[src/rtl/puf_pkg.sv]
// ---------------------------------------------------------------------------
// puf_pkg
// Shared types and constants for the ring-oscillator PUF evaluation
// controller: FSM state encoding, synchroniser depth, drain length and the
// count-enable delay that lines the counters up with the synchronised rings.
// ---------------------------------------------------------------------------
package puf_pkg;

  typedef enum logic [2:0] {
    IDLE   = 3'd0,
    CONFIG = 3'd1,
    RUN    = 3'd2,
    DRAIN  = 3'd3,
    DONE   = 3'd4
  } state_t;

  // Flops between the asynchronous ring output and the edge detector.
  localparam int SYNC_STAGES = 2;

  // Cycles spent after RUN so the last ring edges reach the counters.
  localparam int DRAIN_CYC   = 3;

  // RO_EN to count-enable delay: two synchroniser flops plus the
  // edge-detector register.
  localparam int EN_DELAY    = 3;

  // Phase timer width; holds WINDOW-1 for WINDOW up to 2^20.
  localparam int TMR_W       = 21;

endpackage

[src/rtl/ro_edge_counter.sv]
// ---------------------------------------------------------------------------
// ro_edge_counter
// Synchronises one asynchronous ring-oscillator output, detects its rising
// edges and counts them with a saturating counter.
//
// Ports:
//   clk        in   system clock
//   rst        in   synchronous active-high reset (clears the count)
//   ring       in   asynchronous ring output
//   clr        in   clear the count (start of an evaluation)
//   en         in   count enable, already aligned to the synchronised edges
//   count_next out  value the count register takes at the next edge; lets the
//                   caller register a result that includes a final increment
// ---------------------------------------------------------------------------
module ro_edge_counter
  import puf_pkg::*;
#(
  parameter int CNT_W = 16
) (
  input  logic             clk,
  input  logic             rst,
  input  logic             ring,
  input  logic             clr,
  input  logic             en,
  output logic [CNT_W-1:0] count_next
);

  logic [SYNC_STAGES-1:0] sync_p0;
  logic                   lvl_p1;
  logic                   rise;
  logic [CNT_W-1:0]       count;

  function automatic logic [CNT_W-1:0] sat_inc(input logic [CNT_W-1:0] v);
    return (v == {CNT_W{1'b1}}) ? v : v + CNT_W'(1);
  endfunction

  // Stage p0: two-flop synchroniser on the asynchronous ring output.
  always_ff @(posedge clk) begin
    sync_p0 <= {sync_p0[SYNC_STAGES-2:0], ring};
  end

  // Stage p1: previous synchronised level for rising-edge detection.
  always_ff @(posedge clk) begin
    lvl_p1 <= sync_p0[SYNC_STAGES-1];
  end

  assign rise = sync_p0[SYNC_STAGES-1] & ~lvl_p1;

  always_comb begin
    count_next = count;
    if (clr) begin
      count_next = '0;
    end else if (en && rise) begin
      count_next = sat_inc(count);
    end
  end

  // Stage p2: saturating edge counter.
  always_ff @(posedge clk) begin
    if (rst) begin
      count <= '0;
    end else begin
      count <= count_next;
    end
  end

endmodule

[src/rtl/ro_puf_eval_ctrl.sv]
// ---------------------------------------------------------------------------
// ro_puf_eval_ctrl
// Evaluation controller for a two-chain ring-oscillator PUF. A challenge is
// accepted through START/BUSY, applied to the SEL/BX lines of both chains,
// the rings are enabled for WINDOW cycles, the synchronised rising edges of
// each ring are counted, and one response bit (count A > count B) is
// returned with a single-cycle VALID strobe.
//
// Ports:
//   CLK     in   system clock, all logic on the rising edge
//   RST     in   synchronous active-high reset
//   START   in   evaluation request, only looked at in IDLE
//   CHAL    in   challenge: low half -> RO_SEL, high half -> RO_BX
//   BUSY    out  high in every state except IDLE
//   RO_EN   out  ring enable, high only in RUN
//   RO_SEL  out  per-slice LUT select (latched challenge, CONFIG..DRAIN)
//   RO_BX   out  per-slice output-mux select (latched challenge, CONFIG..DRAIN)
//   RO_A    in   asynchronous output of ring A
//   RO_B    in   asynchronous output of ring B
//   RESP    out  response bit, held until the next DONE
//   VALID   out  one-cycle strobe in DONE
//   CNT_A   out  final count of ring A (only with PUF_RAW_COUNT_EN)
//   CNT_B   out  final count of ring B (only with PUF_RAW_COUNT_EN)
//
// Build option: define PUF_RAW_COUNT_EN to expose the raw final counts on
// CNT_A/CNT_B. Without it the counts stay internal; the response is the same.
// ---------------------------------------------------------------------------
module ro_puf_eval_ctrl
  import puf_pkg::*;
#(
  parameter int N_STAGES = 8,
  parameter int CNT_W    = 16,
  parameter int WINDOW   = 1000,
  parameter int SETTLE   = 4
) (
  input  logic                  CLK,
  input  logic                  RST,
  input  logic                  START,
  input  logic [2*N_STAGES-1:0] CHAL,
  output logic                  BUSY,
  output logic                  RO_EN,
  output logic [N_STAGES-1:0]   RO_SEL,
  output logic [N_STAGES-1:0]   RO_BX,
  input  logic                  RO_A,
  input  logic                  RO_B,
  output logic                  RESP,
  output logic                  VALID
`ifdef PUF_RAW_COUNT_EN
  ,
  output logic [CNT_W-1:0]      CNT_A,
  output logic [CNT_W-1:0]      CNT_B
`endif
);

  localparam logic [TMR_W-1:0] SETTLE_LAST = TMR_W'(SETTLE - 1);
  localparam logic [TMR_W-1:0] WINDOW_LAST = TMR_W'(WINDOW - 1);
  localparam logic [TMR_W-1:0] DRAIN_LAST  = TMR_W'(DRAIN_CYC - 1);

  state_t                state;
  state_t                state_nxt;
  logic [TMR_W-1:0]      tmr;
  logic                  start_acc;
  logic                  chal_live;
  logic                  drain_last;
  logic [2*N_STAGES-1:0] chal_q;
  logic [EN_DELAY-1:0]   en_dly;
  logic                  cnt_en;
  logic [CNT_W-1:0]      cnt_a_nxt;
  logic [CNT_W-1:0]      cnt_b_nxt;

  assign start_acc  = (state == IDLE) && START;
  assign drain_last = (state == DRAIN) && (tmr == DRAIN_LAST);

  // FSM state register.
  always_ff @(posedge CLK) begin
    if (RST) begin
      state <= IDLE;
    end else begin
      state <= state_nxt;
    end
  end

  // Phase timer: restarts at every state change, parked at zero in IDLE.
  always_ff @(posedge CLK) begin
    if (RST || (state == IDLE) || (state_nxt != state)) begin
      tmr <= '0;
    end else begin
      tmr <= tmr + TMR_W'(1);
    end
  end

  // FSM next-state logic.
  always_comb begin
    state_nxt = state;
    unique case (state)
      IDLE:    if (START)              state_nxt = CONFIG;
      CONFIG:  if (tmr == SETTLE_LAST) state_nxt = RUN;
      RUN:     if (tmr == WINDOW_LAST) state_nxt = DRAIN;
      DRAIN:   if (tmr == DRAIN_LAST)  state_nxt = DONE;
      DONE:                            state_nxt = IDLE;
      default:                         state_nxt = IDLE;
    endcase
  end

  // FSM outputs.
  always_comb begin
    BUSY      = (state != IDLE);
    RO_EN     = (state == RUN);
    VALID     = (state == DONE);
    chal_live = (state == CONFIG) || (state == RUN) || (state == DRAIN);
  end

  assign RO_SEL = chal_live ? chal_q[N_STAGES-1:0]          : '0;
  assign RO_BX  = chal_live ? chal_q[2*N_STAGES-1:N_STAGES] : '0;

  // Challenge latch: only written on acceptance, so later CHAL changes are
  // invisible to the rings. Outside CONFIG..DRAIN the lines are forced low,
  // so the latch itself needs no reset.
  always_ff @(posedge CLK) begin
    if (start_acc) begin
      chal_q <= CHAL;
    end
  end

  // Count-enable delay line: RO_EN shifted by the synchroniser plus edge
  // register depth, so each counter sees exactly WINDOW enabled cycles.
  always_ff @(posedge CLK) begin
    if (RST) begin
      en_dly <= '0;
    end else begin
      en_dly <= {en_dly[EN_DELAY-2:0], RO_EN};
    end
  end

  assign cnt_en = en_dly[EN_DELAY-1];

  ro_edge_counter #(
    .CNT_W (CNT_W)
  ) u_cnt_a (
    .clk        (CLK),
    .rst        (RST),
    .ring       (RO_A),
    .clr        (start_acc),
    .en         (cnt_en),
    .count_next (cnt_a_nxt)
  );

  ro_edge_counter #(
    .CNT_W (CNT_W)
  ) u_cnt_b (
    .clk        (CLK),
    .rst        (RST),
    .ring       (RO_B),
    .clr        (start_acc),
    .en         (cnt_en),
    .count_next (cnt_b_nxt)
  );

  // Compare stage: the last counter increment lands on the same edge that
  // closes DRAIN, so the compare takes the counters' next values.
  // Equal counts (including both saturated) give 0.
  always_ff @(posedge CLK) begin
    if (RST) begin
      RESP <= 1'b0;
    end else if (drain_last) begin
      RESP <= (cnt_a_nxt > cnt_b_nxt);
    end
  end

`ifdef PUF_RAW_COUNT_EN
  always_ff @(posedge CLK) begin
    if (RST) begin
      CNT_A <= '0;
      CNT_B <= '0;
    end else if (drain_last) begin
      CNT_A <= cnt_a_nxt;
      CNT_B <= cnt_b_nxt;
    end
  end
`endif

endmodule

[config.mk]
export PLATFORM = asap7
export DESIGN_NAME = ro_puf_eval_ctrl
export DESIGN_NICKNAME = d
export VERILOG_FILES = /design/src/rtl/puf_pkg.sv /design/src/rtl/ro_edge_counter.sv /design/src/rtl/ro_puf_eval_ctrl.sv
export SDC_FILE = /design/constraint.sdc
export NUM_CORES = 1
export LEC_CHECK = 0
export ABC_AREA = 1
export ABC_CLOCK_PERIOD_IN_PS = 710
export BUFFER_PORTS_ARGS = -buffer_cell BUFx4_ASAP7_75t_R
export CAP_MARGIN = 40
export CORE_MARGIN = 1
export CORE_UTILIZATION = 35
export CORNER = TC
export DETAILED_ROUTE_END_ITERATION = 8
export HOLD_SLACK_MARGIN = 6.0
export PLACE_DENSITY = 0.54
export SETUP_SLACK_MARGIN = 10.0
export SLEW_MARGIN = 20
export SYNTH_ARGS = -nofsm -noshare
export SYNTH_HDL_FRONTEND = slang
export SYNTH_SLANG_ARGS = --single-unit
export TNS_END_PERCENT = 5
[constraint.sdc]
# times in ps, capacitances in fF
create_clock -name CLK -period 710 [get_ports CLK]
set_input_delay 71 -clock CLK [delete_from_list [all_inputs] [get_ports CLK]]
set_output_delay 71 -clock CLK [all_outputs]
set_load 2 [all_outputs]
* Word-level counts from Yosys, hierarchy flattened
Index checks and enable logic that the tools add are counted.
Storage, ports and cells: memory bits (writable) 0, logic and storage cells 52, output and inout port bits 20, input port bits 21, latch bits 0, memories 0, ROM bits 0, register bits after elaboration 82
Cells by class: reduce and logical (&&, ||, !) cells 10, div/mod/pow operators 0, bitwise operators 4, multipliers 0, $lt $le $gt $ge 1, muxes and demuxes 13, $add $sub $neg 3, equal/unequal tests 10, shifts and indexed selects 0
Operators by type and width (number):
- $mux 16 | 6
- $eq 21x2->1 const B | 2
- $add 16x1->16 const B | 2
- $eq 16x16->1 const B | 2
- $add 21x1->21 const B | 1
- $eq 21x10->1 const B | 1
- $gt 16x16->1 | 1
- $mux 8 | 2
- $mux 3 | 4
- $pmux 3 s4 | 1
- $eq 3x2->1 const B | 2
- $logic_and 1x1->1 | 4
- $logic_or 1x1->1 | 4
- $eq 3x1->1 const B | 1
- $eq 3x3->1 const B | 1
- $logic_not 3->1 | 1
- $ne 3x3->1 | 1
- $reduce_bool 3->1 | 1
- $and 1x1->1 | 2
- $not 1->1 | 2

* Depth between registers and ports, before layout
Gate-level depths: netlist of the first run.
depth in word-level cells 6, mapped depth 17, mapped depth without buffers 16

* Modules after synthesis
Synthesis of the first run repeated with hierarchy kept, for this count alone.
Unflattened totals: cell total of the unflattened synthesis 641, area total of the unflattened synthesis 82.187 um^2
Modules (own cells, without submodules):
- ro_puf_eval_ctrl | times used 1, cells each 335, area each 42.442 um^2, seq. area each 12.830 um^2
- ro_edge_counter | times used 2, cells each 153, area each 19.873 um^2, seq. area each 5.540 um^2

* Least setup slack after synthesis of the first run
OpenSTA, ideal clock, no wires.
kind register to register, from register tmr[0], to register tmr[20], arrival 355.9 ps, stages on the path, launching flop included 15, period minus slack after synthesis 370.9 ps, slack 339.1 ps, path through DFFHQNx1 > OR4x1 > NOR2x1 > AND2x2 > AND3x1 > INVx2 > NOR2x1 > AND2x2 > INVx2 > NOR2x2 > NAND2x2 > INVx2 > NAND2x1 > XOR2x2 > AND2x4
On the way: longest elaborated chain between the ends 5
Ends and longest elaborated chain:
- start, declared | RTL line ro_puf_eval_ctrl.sv:61 | logic [TMR_W-1:0] tmr;
- start signal, assigned | RTL line ro_puf_eval_ctrl.sv:88 | tmr <= tmr + TMR_W'(1);
- $eq 21x2->1, or another cell as far along | RTL line ro_puf_eval_ctrl.sv:99 | DRAIN: if (tmr == DRAIN_LAST) state_nxt = DONE;
- $mux 3 (on tied branches) | RTL line ro_puf_eval_ctrl.sv:99, ro_puf_eval_ctrl.sv:97, ro_puf_eval_ctrl.sv:98
- $pmux 3 s4 | RTL line ro_puf_eval_ctrl.sv:95 | unique case (state)
- $ne 3x3->1 | RTL line ro_puf_eval_ctrl.sv:85 | if (RST || (state == IDLE) || (state_nxt != state)) begin
- $logic_or 1x1->1 | RTL line ro_puf_eval_ctrl.sv:85
Several ways; a longest one is shown, not always the timed one. A chain may end at the register's enable or synchronous reset.

* Final worst setup path of the first run
from register state[2], to register RESP
On the way: longest elaborated chain between the ends 4
Ends and longest elaborated chain:
- start, declared | RTL line ro_puf_eval_ctrl.sv:59 | state_t state;
- start signal, assigned | RTL line ro_puf_eval_ctrl.sv:79 | state <= state_nxt;
- $logic_not 3->1 | RTL line ro_puf_eval_ctrl.sv:71 | assign start_acc = (state == IDLE) && START;
- $logic_and 1x1->1 | RTL line ro_puf_eval_ctrl.sv:71
- $mux 16 | RTL line ro_edge_counter.sv:51 | if (clr) begin
- $gt 16x16->1 | RTL line ro_puf_eval_ctrl.sv:166 | RESP <= (cnt_a_nxt > cnt_b_nxt);
- end signal, assigned | RTL line ro_puf_eval_ctrl.sv:166
- end, declared | RTL line ro_puf_eval_ctrl.sv:46 | output logic RESP,
Several ways; a longest one is shown, not always the timed one.

==> impl_metrics.tcl, run 1 <==
set metrics [dict create \
    status "finished, final reports clean" \
    cts_tree "built" \
    irDropWorstVdd_mv 0.984 \
    drcViolationCount 0 \
    routedWlPerCell_um 1.77 \
    synth_nets 653 \
    area_growth_pct 10.8 \
    synthArstFlopShare_pct 0 \
    cp_max_fo 44 \
    finalSetupViolCount 0 \
    timing.fmax_mhz 2230 \
    grt_pass1_wl_um 2300 \
    ys_types 37 \
    drive_above_1_share_pct 25.3 \
    place_area_um2 83.3 \
    route.vias.total 4974 \
    grt_use_total_pct 6.27 \
    io_pins 41 \
    start_util_pct 35.8 \
    critPathMostFrequentCell "AOI21x1" \
    total_power_w 0.000264 \
    endpoint "RESP$_SDFFE_PP0P_" \
    hold_viol_final 0 \
    cp_slowest_cell "BUFx3" \
    leakage_nw 79.1 \
    worstSetupStartpoint "state[2]$_SDFF_PP0_" \
    rsz0062_at_grt "no" \
    startpoint_type "flop" \
    slowest_delay_ps 79 \
    root_buffer "BUFx4" \
    power.density_mw_per_mm2 3080 \
    cp-end-kind "flop" \
    worstPathCellList "AND3x1, AND2x2, BUFx3, AO21x1, AOI21x1, INVx1, NOR2x1, OAI21x1, INVx1, NAND2x1, NOR2x1, AOI21x1, OAI21x1, AOI21x1" \
    min_path_cells 2 \
    htreeDepth 3 \
    ys_warn_count 1 \
    timing.rr.end "RESP$_SDFFE_PP0P_" \
    r2r_start "state[2]$_SDFF_PP0_" \
    worst_hold_path_type "primary input to flop" \
    slew-limit-headroom_pct 39.6 \
    fp.dieH_um 16.9 \
    totalWireLength_um 1390 \
    firstDrtPassIters 3 \
    grt_remaining_overflow 0 \
    m3_length_um 672 \
    synth.avg_cell_area_um2 0.122 \
    finalCritPeriodShare_pct 63.3 \
    drt_iter0_drc 98 \
    tightest_slew_ps 193 \
    worstSetupPathType "flop to flop" \
    port-buffer-count 40 \
    grt_pass1_vias 4803 \
    m2_length_um 617 \
    slew_viol_final 0 \
    synth_seq_area_share_pct 31.0 \
    rows 54 \
    fill_cells 1040 \
    ant_nets 0 \
    synth_cells 632 \
    clkSinkCount 82 \
    r2r_slack_ps 261 \
    fp.dieW_um 16.9 \
    dieArea_um2 284 \
    via_per_inst 6.34 \
    finClkSkew_ps 4.65 \
    arrival_ps 501 \
    postCtsSetupBuffers 0 \
    core-area_um2 216 \
    antennaDiodeCount 0 \
    synth-main-ff-cell "DFFHQNx1" \
    setup_tns_ps 0 \
    required_ps 762 \
    r2r_cells 14 \
    wl_m4_um 80 \
    maxCapViolCount 0 \
    finalInstanceArea_um2 85.6 \
    worstSkewPairLatency_ps 67 \
    synth-seq-cells 82 \
    period_minus_slack_ps 449 \
    dpl.hpwl_um 1080 \
    cts_buffers 9 \
    preCtsSetupSlack_ps 258 \
    synth_area_um2 77.2 \
    holdWs_ps 25.7 \
    finalWeightedCongestion 0.552 \
    grt_max_degree 45 \
    cts_buffer_depth 2 \
    clk_pin_slew_ps 30 \
    setup_ws_ps 261 \
    fin_nets 692 \
]
## layout make-up
cell class / count / area, um^2 / area share [%]
Multi-Input combinational cell: 462 / 48.5 / 56.7
Clock inverter: 6 / 1.08 / 1.26
Sequential cell: 82 / 23.9 / 27.9
Tap cell: 108 / 3.15 / 3.68
Inverter: 72 / 3.37 / 3.93
Timing Repair Buffer: 44 / 4.46 / 5.21
Clock buffer: 10 / 1.12 / 1.31
## routing by layer
metal,vias to the layer above,track usage [%],part of all wire (%)
M1,2073,-,-
M2,2731,14.9,44
M3,145,12.3,48
M4,25,1.97,5.8
M5,0,1.35,1.4
M6,0,0,0
M7,-,0,0
## report_power, final
group / internal [W] / switching (W)
Combinational: 0.0000121 / 0.0000141
Clock: 0.0000348 / 0.0000574
Sequential: 0.000141 / 0.00000422
## cells by family (layout without fill, tap and decap cells)
logic type	count (synthesis)	in the layout	synth area share (%)
simple gates	337	337	42.9
compound gates	101	101	14.9
xor+xnor	23	23	4.79
buf+inv	88	132	6.23
flops	82	82	31.0
fa+ha+maj	1	1	0.170
## sequential cells by signal (all words and copies together), names as in the netlist
name	flops
u_cnt_b.sync_p0	2
u_cnt_b.count	16
tmr	21
u_cnt_b.lvl_p1	1
u_cnt_a.lvl_p1	1
u_cnt_a.sync_p0	2
en_dly	3
u_cnt_a.count	16
RESP	1
chal_q	16
state	3
## critical path, delay by kind of cell, from the launching register on
family,cells,cell delay (ps)
buffers and inverters,3,113
and+or+nand+nor,5,128
AOI/OAI and AO/OA,6,116
DFF,1,69
## placed cells by master (no fill, tap or decap), drive strengths merged, types with 13 or more instances in the layout
cell	instances
AND2	39
AND3	31
AO21	20
AOI21	42
BUF	54
DFFHQN	82
INV	76
NAND2	99
NAND3	13
NOR2	127
OAI21	30
XOR2	16
## timing repair
item / 4_1_cts / 5_1_grt
gates resized for setup: 0 / 0
hold buffers: 0 / 2
endpoints found under the hold margin: 0 / 2
## cells in the mapped netlist, types with 2 or more instances
library cell | count | area (um^2)
NOR2x2 | 13 | 1.90
NAND2x1 | 86 | 7.52
XOR2x2 | 16 | 2.57
NOR2x1 | 114 | 9.97
AO21x1 | 20 | 1.75
BUFx6f | 2 | 0.292
INVx1 | 61 | 2.67
AND2x2 | 38 | 3.32
BUFx4f | 2 | 0.233
AND5x1 | 4 | 0.467
XNOR2x2 | 6 | 0.962
OAI21x1 | 30 | 3.50
OR2x2 | 4 | 0.350
NOR3x2 | 2 | 0.583
INVx2 | 9 | 0.525
OR3x1 | 8 | 0.700
AOI21x1 | 42 | 4.90
AND3x1 | 31 | 2.71
NAND2x2 | 13 | 1.90
AND4x1 | 3 | 0.306
OAI22x1 | 2 | 0.292
NOR3x1 | 6 | 0.962
AO31x2 | 2 | 0.467
BUFx2 | 11 | 0.802
NAND3x1 | 12 | 1.92
OA21x2 | 3 | 0.306
DFFHQNx1 | 82 | 23.9
## stage by stage
stage,utilization [%],std cells
floorplan,-,632
global placement,38.5,765
detailed placement,38.6,766
CTS,39.6,782
global route,39.7,784
finish,39.7,784
## how the worst min path moves through the flow
stage | from | end | slack [ps]
floorplan | u_cnt_a.sync_p0[0]$_DFF_P_ | u_cnt_a.sync_p0[1]$_DFF_P_ | 42
global placement | u_cnt_a.sync_p0[0]$_DFF_P_ | u_cnt_a.sync_p0[1]$_DFF_P_ | 43
detailed placement | u_cnt_b.sync_p0[0]$_DFF_P_ | u_cnt_b.sync_p0[1]$_DFF_P_ | 43
CTS | RO_A | u_cnt_a.sync_p0[0]$_DFF_P_ | 6
global route | RO_A | u_cnt_a.sync_p0[0]$_DFF_P_ | 20
finish | RO_A | u_cnt_a.sync_p0[0]$_DFF_P_ | 26
No activity file was read; power rests on OpenSTA's default activity.
==> inputs of run 2 (changes only) <==
--- a/config.mk
+++ b/config.mk
@@ -6,7 +6,7 @@
 export NUM_CORES = 1
 export LEC_CHECK = 0
 export ABC_AREA = 1
-export ABC_CLOCK_PERIOD_IN_PS = 710
+export ABC_CLOCK_PERIOD_IN_PS = 460
 export BUFFER_PORTS_ARGS = -buffer_cell BUFx4_ASAP7_75t_R
 export CAP_MARGIN = 40
 export CORE_MARGIN = 1
==> constraint.sdc (replaced) <==
# times in ps, capacitances in fF
create_clock -name CLK -period 460 [get_ports CLK]
set_input_delay 46 -clock CLK [delete_from_list [all_inputs] [get_ports CLK]]
set_output_delay 46 -clock CLK [all_outputs]
set_load 2 [all_outputs]
==> run 2 against run 1 <==
Against the previous run:
- clock-buffer cell count grew 1
- sequential power grew 54%
- maximum frequency rose by 10%
- global-route usage shrank 0.11 points
- worst setup slack lost 210 ps
- non-clock buffer count increased by 21
- flip-flop and latch count stayed put
- cell count up 2.7%
==> impl_metrics.tcl, run 2 (same netlist as run 1, synthesis figures left out) <==
set metrics [dict create \
    irDropWorstVdd_mv 1.59 \
    drt_iter0_drc 48 \
    grt_pass1_vias 4895 \
    antennaDiodeCount 0 \
    p_comb_share_pct 10.4 \
    arrival_ps 460 \
    rsz0062_at_grt "no" \
    slew_viol_final 0 \
    total_power_w 0.000419 \
    cts_buffer_depth 2 \
    slew-limit-headroom_pct 54.6 \
    grt_use_total_pct 6.16 \
    timing.fmax_mhz 2450 \
    multi_input_area_um2 48.5 \
    fp.dieW_um 16.9 \
    firstDrtPassIters 3 \
    intPower_w 0.000307 \
    area_growth_pct 12.9 \
    postLayoutCoreUtil_pct 40.4 \
    cp_slowest_cell "DFFHQNx1" \
    core-area_um2 216 \
    drcViolationCount 0 \
    ant_nets 0 \
    power.switching_w 0.000113 \
    fill_cells 1044 \
    postCtsSetupBuffers 0 \
    p_sw_share_pct 26.8 \
    setup_ws_ps 51.9 \
    preCtsSetupSlack_ps 55.0 \
    worstPathCellList "AND3x1, AND2x2, INVx3, AND2x2, NAND2x1, XNOR2x2, NOR2x1, NAND2x2, NOR2x1, AOI21x1, OAI21x1, AOI21x1" \
    cp_num_buf_inv 1 \
    routedWlPerCell_um 1.71 \
    totalWireLength_um 1380 \
    via_per_inst 6.21 \
    dieArea_um2 284 \
    rows 54 \
    clk_pin_slew_ps 29 \
    place_area_um2 83.5 \
    hold_viol_final 0 \
    fin_nets 713 \
    required_ps 512 \
    grt_remaining_overflow 0 \
    maxCapViolCount 0 \
    finalSetupViolCount 0 \
    status "finished, final reports clean" \
    cp-end-kind "flop" \
    cts_buffers 9 \
    cts_resized 0 \
    power.density_mw_per_mm2 4810 \
    grt_max_degree 33 \
    finalCritPeriodShare_pct 88.7 \
    finalInstanceArea_um2 87.2 \
    startpoint_type "flop" \
    largest_reg_flops 21 \
    cp_max_fo 17 \
    finalWeightedCongestion 0.542 \
    leakage_nw 81.0 \
    grt_pass1_wl_um 2270 \
    finClkSkew_ps 5.37 \
    clkSinkCount 82 \
    io_pins 41 \
    final_common_cell "NOR2x1" \
    root_buffer "BUFx4" \
    seqPwrFrac_pct 53.5 \
    tightest_slew_ps 145 \
    route.vias.total 4999 \
    worstSetupPathType "flop to flop" \
    worst_hold_path_type "primary input to flop" \
    cts_tree "built" \
    htreeDepth 3 \
    p_clk_share_pct 36.0 \
    regMostFlops "tmr" \
    period_minus_slack_ps 408 \
    slowest_delay_ps 69 \
    fp.dieH_um 16.9 \
    port-buffer-count 40 \
    critical_path.top_delay_family "simple AND/OR/NAND/NOR gates" \
    worstSkewPairLatency_ps 67 \
    drive_above_1_share_pct 27.5 \
    setup_tns_ps 0 \
    ff_latch_area_um2 23.9 \
    dpl.hpwl_um 1070 \
    final_cell_mix "NOR2x1, NAND2x1, DFFHQNx1" \
    start_util_pct 35.8 \
]
==> run 2: power groups by stage <==
| stage | combinational [W] | clock [W] | sequential (W) |
|---|---|---|---|
| 3_5_place_dp | 0.0000412 | 0 | 0.000234 |
| 4_1_cts | 0.0000442 | 0.000155 | 0.000225 |
| 3_3_place_gp | 0.0000407 | 0 | 0.000233 |
| 2_1_floorplan | 0.0000296 | 0 | 0.000233 |
| 6_report | 0.0000438 | 0.000151 | 0.000225 |
| 5_1_grt | 0.0000462 | 0.000161 | 0.000225 |
==> run 2: path summary, 6_finish.rpt <==
path / from / to / slack, ps / cells past startpoint
setup / recovery: state[2]$_SDFF_PP0_ / RESP$_SDFFE_PP0P_ / 52 / 12
hold / removal: RO_A / u_cnt_a.sync_p0[0]$_DFF_P_ / 18 / 3
setup reg to reg: state[2]$_SDFF_PP0_ / RESP$_SDFFE_PP0P_ / 52 / 12
hold reg to reg: u_cnt_a.sync_p0[0]$_DFF_P_ / u_cnt_a.sync_p0[1]$_DFF_P_ / 42 / 1
==> run 2: repair_timing <==
action                     CTS  global route
hold buffers                20             0
setup endpoints to repair    0             0
hold endpoints to repair    18             0
==> run 2: area by class of cell <==
class	instances	share of cell area, %
clock buffers	11	1.69
flip-flops and latches	82	27.4
well taps	108	3.61
clock inverters	5	0.820
repair buffers	65	6.92
multi-input cells	462	55.7
inverters	72	3.86
==> run 2: worst reg2reg max path, stage by stage, from the launching register on <==
cell and delay, ps:
DFFHQNx1 69, AND3x1 36, AND2x2 48, INVx3 51, AND2x2 39, NAND2x1 27, XNOR2x2 33, NOR2x1 16
NAND2x2 17, NOR2x1 16, AOI21x1 15, OAI21x1 15, AOI21x1 13
==> run 2: stage by stage <==
step                      hold slack [ps]  instances
final                                17.9        805
after global routing                 13.1        805
after CTS                            14.8        805
after detailed placement             42.9        769
after global placement               43.4        768
after floorplan                      35.4        632
==> run 2: metal layers <==
| layer | up-vias | track usage (%) | routed length (um) | share of wire (%) |
|---|---|---|---|---|
| M3 | 157 | 12.5 | 672 | 49 |
| M7 | - | 0 | 0 | 0 |
| M4 | 17 | 2.20 | 80 | 5.8 |
| M5 | 0 | 1.22 | 20 | 1.4 |
| M6 | 0 | 0 | 0 | 0 |
| M2 | 2710 | 13.9 | 606 | 44 |
| M1 | 2115 | - | - | - |
==> inputs of run 3 (changes only) <==
--- a/config.mk
+++ b/config.mk
@@ -9,12 +9,12 @@
 export ABC_CLOCK_PERIOD_IN_PS = 460
 export BUFFER_PORTS_ARGS = -buffer_cell BUFx4_ASAP7_75t_R
 export CAP_MARGIN = 40
-export CORE_MARGIN = 1
-export CORE_UTILIZATION = 35
+export CORE_UTILIZATION = 55
 export CORNER = TC
+export CTS_BUF_LIST = BUFx4_ASAP7_75t_R BUFx8_ASAP7_75t_R
 export DETAILED_ROUTE_END_ITERATION = 8
 export HOLD_SLACK_MARGIN = 6.0
-export PLACE_DENSITY = 0.54
+export PLACE_DENSITY = 0.77
 export SETUP_SLACK_MARGIN = 10.0
 export SLEW_MARGIN = 20
 export SYNTH_ARGS = -nofsm -noshare
==> run 3 against run 2 <==
Against the previous run:
- critical path depth up 2
- die area down 32%
- via count down 0.36%
- core utilization up 23 points
- worst setup slack better by 5.4 ps
- register-to-register slack better by 5 ps
- critical path type unchanged
- critical endpoint unchanged
==> impl_metrics.tcl, run 3 (same netlist as run 1, synthesis figures left out) <==
set metrics [dict create \
    grt_use_total_pct 8.64 \
    finClkSkew_ps 4.90 \
    fin_nets 713 \
    min_path_cells 3 \
    port-buffer-count 40 \
    drcViolationCount 0 \
    finalWeightedCongestion 0.560 \
    cts_buffers 9 \
    slowest_delay_ps 71 \
    root_buffer "BUFx4" \
    tightest_slew_ps 135 \
    via_per_inst 6.36 \
    routedWlPerCell_um 1.63 \
    io_pins 41 \
    timing.fmax_mhz 2480 \
    slew_viol_final 0 \
    regMostFlops "tmr" \
    ff_latch_area_um2 23.9 \
    antennaDiodeCount 0 \
    cts_resized 0 \
    final_cell_mix "NOR2x1, NAND2x1, DFFHQNx1" \
    required_ps 512 \
    fill_cells 707 \
    arrival_ps 454 \
    clkSinkCount 82 \
    drt_iter0_drc 53 \
    status "finished, final reports clean" \
    cp_max_fo 7 \
    route.vias.total 4981 \
    preCtsSetupSlack_ps 61.2 \
    grt_remaining_overflow 0 \
    hold_viol_final 0 \
    htreeDepth 3 \
    start_util_pct 56.5 \
    postLayoutCoreUtil_pct 63.2 \
    area_growth_pct 11.9 \
    worst_hold_path_type "primary input to flop" \
    cts_buffer_depth 2 \
    rsz0062_at_grt "no" \
    finalSetupViolCount 0 \
    firstDrtPassIters 4 \
    total_power_w 0.000400 \
    dpl.hpwl_um 1010 \
    ant_nets 0 \
    irDropWorstVdd_mv 2.53 \
    grt_max_degree 31 \
    cts_tree "built" \
    period_minus_slack_ps 403 \
    cp-end-kind "flop" \
    worstPathCellList "NOR2x2, NAND2x2, NOR2x2, AOI21x1, NAND2x2, NAND2x1, NOR2x1, XOR2x2, NAND2x1, NOR2x1, NAND2x1, AOI21x1, OAI21x1, AOI21x1" \
    core-area_um2 137 \
    layout.cells.non_filler 783 \
    postCtsSetupBuffers 0 \
    rows 43 \
    fp.dieW_um 13.9 \
    totalWireLength_um 1280 \
    leakage_nw 80.4 \
    multi_input_area_um2 48.5 \
    final_common_cell "NOR2x1" \
    maxCapViolCount 0 \
    finalCritPeriodShare_pct 87.6 \
    startpoint_type "flop" \
    fp.dieH_um 13.9 \
    r2r_cells 14 \
    largest_reg_flops 21 \
    cp_slowest_cell "DFFHQNx1" \
    worstSetupPathType "flop to flop" \
    setup_ws_ps 57.3 \
    slew-limit-headroom_pct 57.8 \
    grt_pass1_wl_um 2160 \
    grt_pass1_vias 4893 \
    holdBufCountCts 20 \
    setup_tns_ps 0 \
    dp_cells 747 \
    drive_above_1_share_pct 27.5 \
    dieArea_um2 192 \
    power.density_mw_per_mm2 4630 \
    clk_pin_slew_ps 29 \
    worstSkewPairLatency_ps 67 \
]
==> run 3: cell types whose count changed in the layout (fill, tap and decap cells not counted) <==
cell          delta
BUFx4f           -1
INVx2            +1
BUFx24           -1
INVx8            +1
CKINVDCx6p67     +1
INVx6            -1
==> run 3: worst max-delay path, delay by kind of cell, from the launching register on <==
kind             cells  cell delay [ps]
flip-flops           1               71
AND/OR/NAND/NOR      9              184
XOR/XNOR             1               40
AO/OA/AOI/OAI        4               88
==> run 3: final cells by class <==
class | count | area share [%]
clock buffers | 9 | 1.06
inverters | 72 | 3.90
multi-input cells | 462 | 56.1
flip-flops and latches | 82 | 27.7
well taps | 86 | 2.90
clock inverters | 7 | 1.33
repair buffers | 65 | 6.98
==> run 3: worst paths after layout <==
path,slack [ps],from,endpoint
worst max-delay path,57,u_cnt_b.count[8]$_SDFF_PP0_,RESP$_SDFFE_PP0P_
worst min register to register,42,u_cnt_b.sync_p0[0]$_DFF_P_,u_cnt_b.sync_p0[1]$_DFF_P_
worst min-delay path,18,RO_B,u_cnt_b.sync_p0[0]$_DFF_P_
worst max register to register,57,u_cnt_b.count[8]$_SDFF_PP0_,RESP$_SDFFE_PP0P_
==> run 3: metal layers <==
layer / up-vias / GRT usage (%) / wire (um)
M1: 2116 / - / -
M2: 2667 / 19.0 / 516
M3: 171 / 17.5 / 637
M4: 27 / 2.93 / 94
M5: 0 / 2.68 / 29
M6: 0 / 0 / 0
M7: - / 0 / 0
==> run 3: report_power, final <==
| part | switching [W] | leakage, nW | total [W] | internal [W] |
|---|---|---|---|---|
| Clock | 0.0000867 | 1.98 | 0.000132 | 0.0000453 |
| Sequential | 0.00000647 | 18.2 | 0.000225 | 0.000218 |
| Combinational | 0.0000224 | 60.2 | 0.0000435 | 0.0000210 |
==> run 3: through the flow <==
stage	instance area, um^2	hold slack (ps)
CTS	86.4	16.0
floorplan	77.2	35.4
global placement	82.7	42.4
global route	86.4	12.2
finish	86.4	17.8
detailed placement	82.9	43.2
